[src/rtl/uart_tx_parity.sv]
// uart_tx_parity: UART transmitter, 8 data bits, LSB first, one stop bit.
// Configuration macro UART_TX_PARITY_EN: when defined, an even parity bit
// is sent between the data bits and the stop bit (8E1, 11-bit frame).
// When undefined the frame is 8N1 (10 bits); the parity register is still
// loaded on acceptance but never driven onto the line.
// All outputs are registered; each frame bit lasts CLK_CY_PER_BIT cycles.
module uart_tx_parity #(
   parameter int CLK_CY_PER_BIT = 87
) (
   input  logic       i_clk,
   input  logic       i_rst_n,
   input  logic       i_Tx_Dv,
   input  logic [7:0] i_Tx_Byte,
   output logic       o_Tx_Active,
   output logic       o_Tx_Serial,
   output logic       o_Tx_Done
);

   localparam int CNT_W = (CLK_CY_PER_BIT > 1) ? $clog2(CLK_CY_PER_BIT) : 1;
   localparam logic [CNT_W-1:0] CNT_LAST = CNT_W'(CLK_CY_PER_BIT - 1);

   typedef enum logic [2:0] {
      IDLE    = 3'd0,
      START   = 3'd1,
      DATA    = 3'd2,
      PARITY  = 3'd3,
      STOP    = 3'd4,
      CLEANUP = 3'd5
   } state_t;

   // Even parity bit: makes the total count of ones (data + parity) even.
   function automatic logic even_parity(input logic [7:0] d);
      return ^d;
   endfunction

   state_t           r_state,      w_state_nxt;
   logic [CNT_W-1:0] r_clk_cnt,    w_clk_cnt_nxt;
   logic [2:0]       r_bit_idx,    w_bit_idx_nxt;
   logic [7:0]       r_tx_data,    w_tx_data_nxt;
   logic             r_parity_out, w_parity_out_nxt;
   logic             r_tx_serial,  w_tx_serial_nxt;
   logic             r_tx_active,  w_tx_active_nxt;
   logic             r_tx_done,    w_tx_done_nxt;

   logic [2:0]       w_bit_idx_inc;
   logic             w_bit_end;

   assign w_bit_idx_inc = r_bit_idx + 3'd1;
   assign w_bit_end     = (r_clk_cnt == CNT_LAST);

   // State, counters, latched byte and registered outputs.
   always_ff @(posedge i_clk or negedge i_rst_n) begin
      if (!i_rst_n) begin
         r_state      <= IDLE;
         r_clk_cnt    <= '0;
         r_bit_idx    <= '0;
         r_tx_data    <= '0;
         r_parity_out <= 1'b0;
         r_tx_serial  <= 1'b1;
         r_tx_active  <= 1'b0;
         r_tx_done    <= 1'b0;
      end else begin
         r_state      <= w_state_nxt;
         r_clk_cnt    <= w_clk_cnt_nxt;
         r_bit_idx    <= w_bit_idx_nxt;
         r_tx_data    <= w_tx_data_nxt;
         r_parity_out <= w_parity_out_nxt;
         r_tx_serial  <= w_tx_serial_nxt;
         r_tx_active  <= w_tx_active_nxt;
         r_tx_done    <= w_tx_done_nxt;
      end
   end

   // Next-state and next-output logic; the line level for the next bit is
   // computed at the bit boundary so the output register changes in step
   // with the state.
   always_comb begin
      w_state_nxt      = r_state;
      w_clk_cnt_nxt    = r_clk_cnt;
      w_bit_idx_nxt    = r_bit_idx;
      w_tx_data_nxt    = r_tx_data;
      w_parity_out_nxt = r_parity_out;
      w_tx_serial_nxt  = r_tx_serial;
      w_tx_active_nxt  = r_tx_active;
      w_tx_done_nxt    = 1'b0;

      case (r_state)
         IDLE: begin
            w_tx_serial_nxt = 1'b1;
            w_tx_active_nxt = 1'b0;
            w_clk_cnt_nxt   = '0;
            w_bit_idx_nxt   = '0;
            if (i_Tx_Dv) begin
               w_tx_data_nxt    = i_Tx_Byte;
               w_parity_out_nxt = even_parity(i_Tx_Byte);
               w_tx_serial_nxt  = 1'b0;
               w_tx_active_nxt  = 1'b1;
               w_state_nxt      = START;
            end
         end

         START: begin
            w_tx_serial_nxt = 1'b0;
            if (w_bit_end) begin
               w_clk_cnt_nxt   = '0;
               w_bit_idx_nxt   = '0;
               w_tx_serial_nxt = r_tx_data[0];
               w_state_nxt     = DATA;
            end else begin
               w_clk_cnt_nxt = r_clk_cnt + CNT_W'(1);
            end
         end

         DATA: begin
            w_tx_serial_nxt = r_tx_data[r_bit_idx];
            if (w_bit_end) begin
               w_clk_cnt_nxt = '0;
               if (r_bit_idx == 3'd7) begin
                  w_bit_idx_nxt = '0;
`ifdef UART_TX_PARITY_EN
                  w_tx_serial_nxt = r_parity_out;
                  w_state_nxt     = PARITY;
`else
                  w_tx_serial_nxt = 1'b1;
                  w_state_nxt     = STOP;
`endif
               end else begin
                  w_bit_idx_nxt   = w_bit_idx_inc;
                  w_tx_serial_nxt = r_tx_data[w_bit_idx_inc];
               end
            end else begin
               w_clk_cnt_nxt = r_clk_cnt + CNT_W'(1);
            end
         end

         PARITY: begin
            w_tx_serial_nxt = r_parity_out;
            if (w_bit_end) begin
               w_clk_cnt_nxt   = '0;
               w_tx_serial_nxt = 1'b1;
               w_state_nxt     = STOP;
            end else begin
               w_clk_cnt_nxt = r_clk_cnt + CNT_W'(1);
            end
         end

         STOP: begin
            w_tx_serial_nxt = 1'b1;
            if (w_bit_end) begin
               w_clk_cnt_nxt   = '0;
               w_tx_active_nxt = 1'b0;
               w_tx_done_nxt   = 1'b1;
               w_state_nxt     = CLEANUP;
            end else begin
               w_clk_cnt_nxt = r_clk_cnt + CNT_W'(1);
            end
         end

         CLEANUP: begin
            w_tx_serial_nxt = 1'b1;
            w_tx_active_nxt = 1'b0;
            w_clk_cnt_nxt   = '0;
            w_state_nxt     = IDLE;
         end

         default: begin
            w_tx_serial_nxt = 1'b1;
            w_tx_active_nxt = 1'b0;
            w_clk_cnt_nxt   = '0;
            w_bit_idx_nxt   = '0;
            w_state_nxt     = IDLE;
         end
      endcase
   end

   assign o_Tx_Serial = r_tx_serial;
   assign o_Tx_Active = r_tx_active;
   assign o_Tx_Done   = r_tx_done;

endmodule

[config.mk]
export PLATFORM = ihp-sg13g2
export DESIGN_NAME = uart_tx_parity
export DESIGN_NICKNAME = d
export VERILOG_FILES = /design/src/rtl/uart_tx_parity.sv
export SDC_FILE = /design/constraint.sdc
export NUM_CORES = 1
export LEC_CHECK = 0
export BUFFER_PORTS_ARGS = -buffer_cell sg13g2_buf_1
export CORE_MARGIN = 25
export CORE_UTILIZATION = 44
export DETAILED_ROUTE_END_ITERATION = 8
export HOLD_SLACK_MARGIN = 0.03
export PLACE_DENSITY_LB_ADDON = 0.2
export SKIP_LAST_GASP = 1
export SLEW_MARGIN = 20
export SYNTH_ARGS = -nofsm -noshare
export SYNTH_HDL_FRONTEND = slang
export SYNTH_SLANG_ARGS = --single-unit
[constraint.sdc]
create_clock -name i_clk -period 1.1 [get_ports i_clk]
set_clock_uncertainty 0.2 [all_clocks]
set_input_delay 0 -clock i_clk [delete_from_list [all_inputs] [get_ports i_clk]]
set_output_delay 0 -clock i_clk [all_outputs]
set_load 0.03 [all_outputs]
==> run metrics, run 1 <==
# fillers roughly 300; PD cells approximately 760 nW/um^2; CORE AREA roughly 5400 um^2; RSZ-0062 raised after global routing true; post-synthesis register bit count 25; placed cell count ~190; CP startpoint kind register; WHS roughly 99 ps; Ys Warns 1; Mapped Nets about 160; highest clock rate ~840 MHz; Metal4 Wirelength roughly 140 um; CTS tree built; H-tree levels 2; initial antenna violation count 0; max_cap viols 0; Metal3 WL 1985 um; drt first-iter violations between 40 and 50; Setup CP Type register to register; clock buffer depth 2; Std-Cell Rows 19; Metal2 Routed Length 2478 um; CTS Buf Count 5; Distinct cells, synth 27; share of cells above drive strength 1 about 16%; Slew Viols, Final 0; worst min-delay path category register to register; vias in the first global route around 1300; sequential-to-total area share from yosys stat 47.41%; post-route antenna net violation count 0; I/O Buffers 13; Worst Path Required approximately 980 ps; GRT Util Overall about 4.1%; area grow syn2layout 27.25%; Core Util, Final about three fifths; fin crit period about 1200 ps; Tcrit/Tclk final 108.3%; Setup WS post-layout -91.48 ps; worst rel slew slack about nine tenths; Clock Latency Late Sink ~200 ps; Final nets between 200 and 250; Final Setup Violations 10; failing checks setup timing; Slew @ Worst Pin approximately 230 ps; drt drc 0; die area roughly 16000 um^2; peak supply drop 7.360 mV; worst r2r src r_clk_cnt[3]; largest net degree at the start of global routing 9; min-delay src r_parity_out; mapped cell area 2584 um^2; Final Hold Viols 0; Pre-Repair DR Iteration Count 4; routability cong. roughly 0.47; WL/cell ~21 um; outcome complete, but fails checks; DP HPWL 3461 um; clk root buf buf_4; setup_tns -446.9 ps; tap cells 0; P_leak ~0.15 uW; Die Width 126.6 um; crit path from r_clk_cnt[3]; vias per cell slightly below 6; Worst Setup End Kind register; clk sink count 25; Post-Route WL around 4600 um; synthesized area per cell 17.22 um^2; Initial Util between 40% and 50%; Final Non-Filler Cells ~220; grt ovf 0; Vert. Die Dim 126.6 um; via count 1257; CP arrival 1070 ps; Antenna Cells 0; Crit Path Max Fanout 8; Boundary Pins 14; Main synth FF type dfrbpq_1; first-pass GRT wire length around 7300 um; max-fanout violation count 0; cells after synthesis 150; Clk pin slew, worst setup/hold paths ~50 ps
[kinds of logic (layout without fill, tap and decap cells)]
logic type	count (synthesis)	after routing	synth area share, %
multiplexers	14	14	11.38
buffers and inverters	14	79	3.792
AND/OR/NAND/NOR	58	58	20.44
flip-flops	25	25	47.41
XOR/XNOR	13	13	7.304
AO/OA/AOI/OAI	26	26	9.684
[Yosys cell counts, types with 2 or more instances]
cell type / number / share of area [%]
a21oi_1: 6 / 2.1
a22oi_1: 5 / 2.1
buf_1: 6 / 1.7
buf_2: 3 / 1.1
dfrbpq_1: 25 / 47
inv_1: 5 / 1.1
mux2_1: 12 / 8.4
mux4_1: 2 / 2.9
nand2_1: 9 / 2.5
nand2b_1: 6 / 2.1
nand2b_2: 2 / 1.1
nand3b_1: 2 / 0.98
nor2_1: 18 / 5.1
nor2b_1: 5 / 1.8
nor3_1: 7 / 2.5
o21ai_1: 14 / 4.9
or2_1: 2 / 0.70
xnor2_1: 9 / 5.1
xor2_1: 4 / 2.2
[final timing paths]
path | slack (ps) | cells past startpoint | endpoint
hold / removal | 100 | 2 | r_parity_out
setup / recovery | -90 | 6 | r_bit_idx[1]
setup reg to reg | -90 | 6 | r_bit_idx[1]
max in group asynchronous | 150 | 3 | r_bit_idx[2]
min in group asynchronous | 250 | 2 | r_tx_data[0]
hold reg to reg | 100 | 2 | r_parity_out
[layout by cell type, fill, tap and decap left out, drive strengths merged, types with 2 or more instances in the layout]
master / netlist / routed
xor2: 4 / 4
nor2: 18 / 18
mux4: 2 / 2
dfrbpq: 25 / 25
xnor2: 9 / 9
or2: 2 / 2
nor3: 8 / 8
buf: 9 / 61
nand2b: 8 / 8
mux2: 12 / 12
o21ai: 14 / 14
nand3b: 2 / 2
nor2b: 5 / 5
inv: 5 / 8
a22oi: 5 / 5
nor4: 2 / 2
nand2: 10 / 10
a21oi: 7 / 7
dlygate4sd3: 0 / 10
[power by group]
group          internal [uW]  switching [uW]
clock network            176             199
registers               1510            91.4
logic                    292             240
[metal layers]
metal	part of all wire, %	track usage, %
Metal2	54	10.17
Metal5	0	0
Metal3	43	6.625
Metal4	2.9	0
[timing repair]
| item | in CTS | in global routing |
|---|---|---|
| setup endpoints to repair | 16 | 22 |
| pin swaps | 6 | 9 |
| hold buffers | 10 | 0 |
| gates resized for setup | 7 | 11 |
| setup buffers | 4 | 4 |
| endpoints found under the hold margin | 16 | 0 |
[layout make-up]
type                    count  area [um^2]  share of cell area [%]
repair buffers             66        615.1                   18.71
flip-flops and latches     25         1239                   37.69
multi-input cells         111         1317                   40.07
inverters                   5        27.22                  0.8278
clock buffers               5        72.58                   2.208
clock inverters             3        16.33                  0.4967
[worst max-delay path: stages (launching register included)]
cell,delay (ps)
dfrbpq_2,190
nand2b_2,120
nor4_2,160
buf_8,130
a21oi_1,80
o21ai_1,120
nand2_1,70
[stage by stage]
| step | power [uW] | cell area, um^2 | setup WS (ps) |
|---|---|---|---|
| final | 2506 | 3288 | -91.48 |
| after floorplan | 1921 | 2615 | -54.90 |
| after CTS | 2501 | 3206 | -84.70 |
| after global placement | 2074 | 2898 | -35.40 |
| after detailed placement | 2099 | 2898 | -70.50 |
| after global routing | 2628 | 3288 | -156.6 |
[sequential cells by signal (all words and copies together), names as in the netlist]
register and count:
o_Tx_Active 1, r_tx_data 8, o_Tx_Done 1, r_state 3
o_Tx_Serial 1, r_clk_cnt 7, r_parity_out 1, r_bit_idx 3
(Power assumes the default switching activity.)
==> inputs of run 2 (changes only) <==
- ABC_AREA: default -> 1
- GPL_TIMING_DRIVEN: default -> 0
==> run 2 against run 1 <==
Compared with the run above:
- the run still ends with setup timing unresolved
- die area down 0.60%
- register-to-register slack better by 20 ps
- cell area decreased by 1.1%
- critical path depth rose by 1
- critical endpoint is now r_clk_cnt[4]
- largest cell class unchanged
- largest power group unchanged
==> run metrics, run 2 <==
most used cell, CP nand2_2; fin crit period 1176 ps (-15.03 ps); share of cells above drive strength 1 24.89% (+8.6 points); CTS Buf Count 5 (unchanged); vias per cell 5.588 (-4.4%); largest net degree at the start of global routing 9 (unchanged); largest registers r_tx_data x8, r_clk_cnt x7; synthesized area per cell 14.79 um^2 (-14%); most common library cells after synthesis 36 x nand2_1, 25 x dfrbpq_1, 19 x inv_1, 19 x nor2_1, 9 x nor3_1; Worst Setup End Kind register; most frequent cells in the layout 36 x buf_1, 30 x nand2_1, 21 x inv_1, 17 x nor2_1; clk sink count 25 (unchanged); Std-Cell Rows 19 (unchanged); post-synthesis register bit count 25 (unchanged); ranking of synthesized cells by area dfrbpq_1 48%, nand2_1 10%, nor2_1 5.4%; outcome complete, but fails checks; cells after synthesis 173 (+15%); area grow syn2layout 27.09%; H-tree levels 2 (unchanged); Final Non-Filler Cells 233 (+8.4%); Bufs and invs on worst path 1 (unchanged); Die Width 126.3 um (-0.30%); placed cell count 191 (+1.1%); clk root buf buf_4; WHS 112.6 ps (+13.91 ps); Initial Util 47.27% (-0.17 points); most common cell after layout, fill and taps aside buf_1; highest clock rate 850.0 MHz (+1.3%); Boundary Pins 14 (unchanged); cell with the most instances after synthesis nand2_1; post-route antenna net violation count 0 (unchanged); Final nets 243 (+8.0%); Vert. Die Dim 126.3 um (-0.30%); crit path from r_state[1]; worst r2r src r_state[1]; CORE AREA 5412 um^2 (-0.63%); CP peak stage delay 210 ps (+20 ps); Worst Path Required 970 ps (about the same); post-synth top area cell dfrbpq_1; Slew Viols, Final 0 (unchanged); drt first-iter violations 69 (+47%); RSZ-0062 raised after global routing true; max_cap viols 0 (unchanged); Setup WS pre-CTS -183.3 ps (-112.8 ps); # fillers 300 (+2.4%); die area 15940 um^2 (-0.60%); Crit Path Max Fanout 5 (-3); Clk pin slew, worst setup/hold paths 50 ps (about the same); min-delay src o_Tx_Active; max-fanout violation count 0 (unchanged); Distinct cells, synth 26 (-3.7%); Most flops, register r_tx_data; Antenna Cells 0 (unchanged); Pwr Total 2791 uW (+11%); first-pass GRT wire length 7473 um (+2.2%); grt ovf 0 (unchanged); post-synth top area share 47.87% (+0.47 points); cell family with most CP delay simple AND/OR/NAND/NOR gates; Main synth FF type dfrbpq_1; vias in the first global route 1239 (-1.2%); tap cells 0 (unchanged); Post-Route WL 4841 um (+5.3%); CP startpoint kind register; GRT Util Overall 4.148% (+0.049 points); worst rel slew slack 90.95% (+0.19 points); sequential-to-total area share from yosys stat 47.87% (+0.47 points); Setup CP Type register to register; mapped cell area 2558 um^2 (-0.98%); WL/cell 20.78 um (-2.8%); Slew @ Worst Pin 227.0 ps (-4.834 ps); drt drc 0 (unchanged); Ys Warns 1 (unchanged); setup_tns -932.8 ps (-485.9 ps); PD cells 858.6 nW/um^2 (+13%); routability cong. 0.4676 (-0.57%); Clock Latency Late Sink 200 ps (about the same); P_leak 0.1528 uW (-0.40%); failing checks setup timing; Pre-Repair DR Iteration Count 4 (unchanged); worst min-delay path category register to register; via count 1302 (+3.6%); Mapped Nets 184 (+14%); CP arrival 1040 ps (-30 ps); clock buffer depth 2 (unchanged); Tcrit/Tclk final 106.9% (-1.4 points); CP cell instances nor2_2 > buf_2 > nand2_2 > o21ai_1 > nand2b_2 > nand2_2 > nor3_2; CTS tree built; DP HPWL 3219 um (-7.0%); initial antenna violation count 0 (unchanged); max reg flops 8 (unchanged); peak supply drop 9.303 mV (+26%); Final Setup Violations 22 (+12); Setup WS post-layout -76.45 ps (+15.03 ps); I/O Buffers 13 (unchanged); Slowest-stage cell, CP dfrbpq_2; Final Hold Viols 0 (unchanged)
[run 2: cells by family (layout without fill, tap and decap cells)]
kind of cell | Yosys count | in the layout | synth area share (%)
AO/OA/AOI/OAI | 15 | 15 | 5.600
AND/OR/NAND/NOR | 98 | 98 | 32.98
flip-flops | 25 | 25 | 47.87
multiplexers | 6 | 6 | 4.255
buffers and inverters | 22 | 82 | 5.319
XOR/XNOR | 7 | 7 | 3.972
[run 2: layer usage]
metal   up-vias  routed length (um)  track usage (%)
Metal5        -                   0                0
Metal4        0                 183                0
Metal3       39                1703            5.368
Metal2      570                2954            12.04
Metal1      693                   -                -
[run 2: power breakdown]
group / internal (uW) / switching, uW
Clock: 176 / 196
Combinational: 336 / 313
Sequential: 1630 / 139
[run 2: final cells by class]
class	count	area, um^2	share of cell area [%]
Buffer	1	23.59	0.7254
Clock buffer	5	72.58	2.232
Clock inverter	3	16.33	0.5022
Inverter	21	123.4	3.795
Multi-Input combinational cell	126	1276	39.23
Sequential cell	25	1246	38.34
Timing Repair Buffer	52	493.5	15.18
[run 2: final timing paths]
| check | end | slack, ps | cells past startpoint |
|---|---|---|---|
| setup / recovery | r_clk_cnt[4] | -80 | 7 |
| setup reg to reg | r_clk_cnt[4] | -80 | 7 |
| min in group asynchronous | r_tx_data[5] | 350 | 3 |
| max in group asynchronous | r_clk_cnt[3] | 60 | 4 |
| hold reg to reg | o_Tx_Active | 110 | 1 |
| hold / removal | o_Tx_Active | 110 | 1 |
[run 2: per-stage QoR]
stage	cell area, um^2	utilization, %
2_1_floorplan	2558	-
3_3_place_gp	2653	49.01
3_5_place_dp	2689	49.68
4_1_cts	3052	56.39
5_1_grt	3251	60.07
6_report	3251	60.07
[run 2: timing repair]
| action | in CTS | in global routing |
|---|---|---|
| setup buffers | 10 | 17 |
| endpoints found under the setup margin | 21 | 22 |
| gates resized for setup | 16 | 19 |
| hold endpoints to repair | 17 | 0 |
| hold buffers | 10 | 0 |
| pin swaps | 7 | 9 |
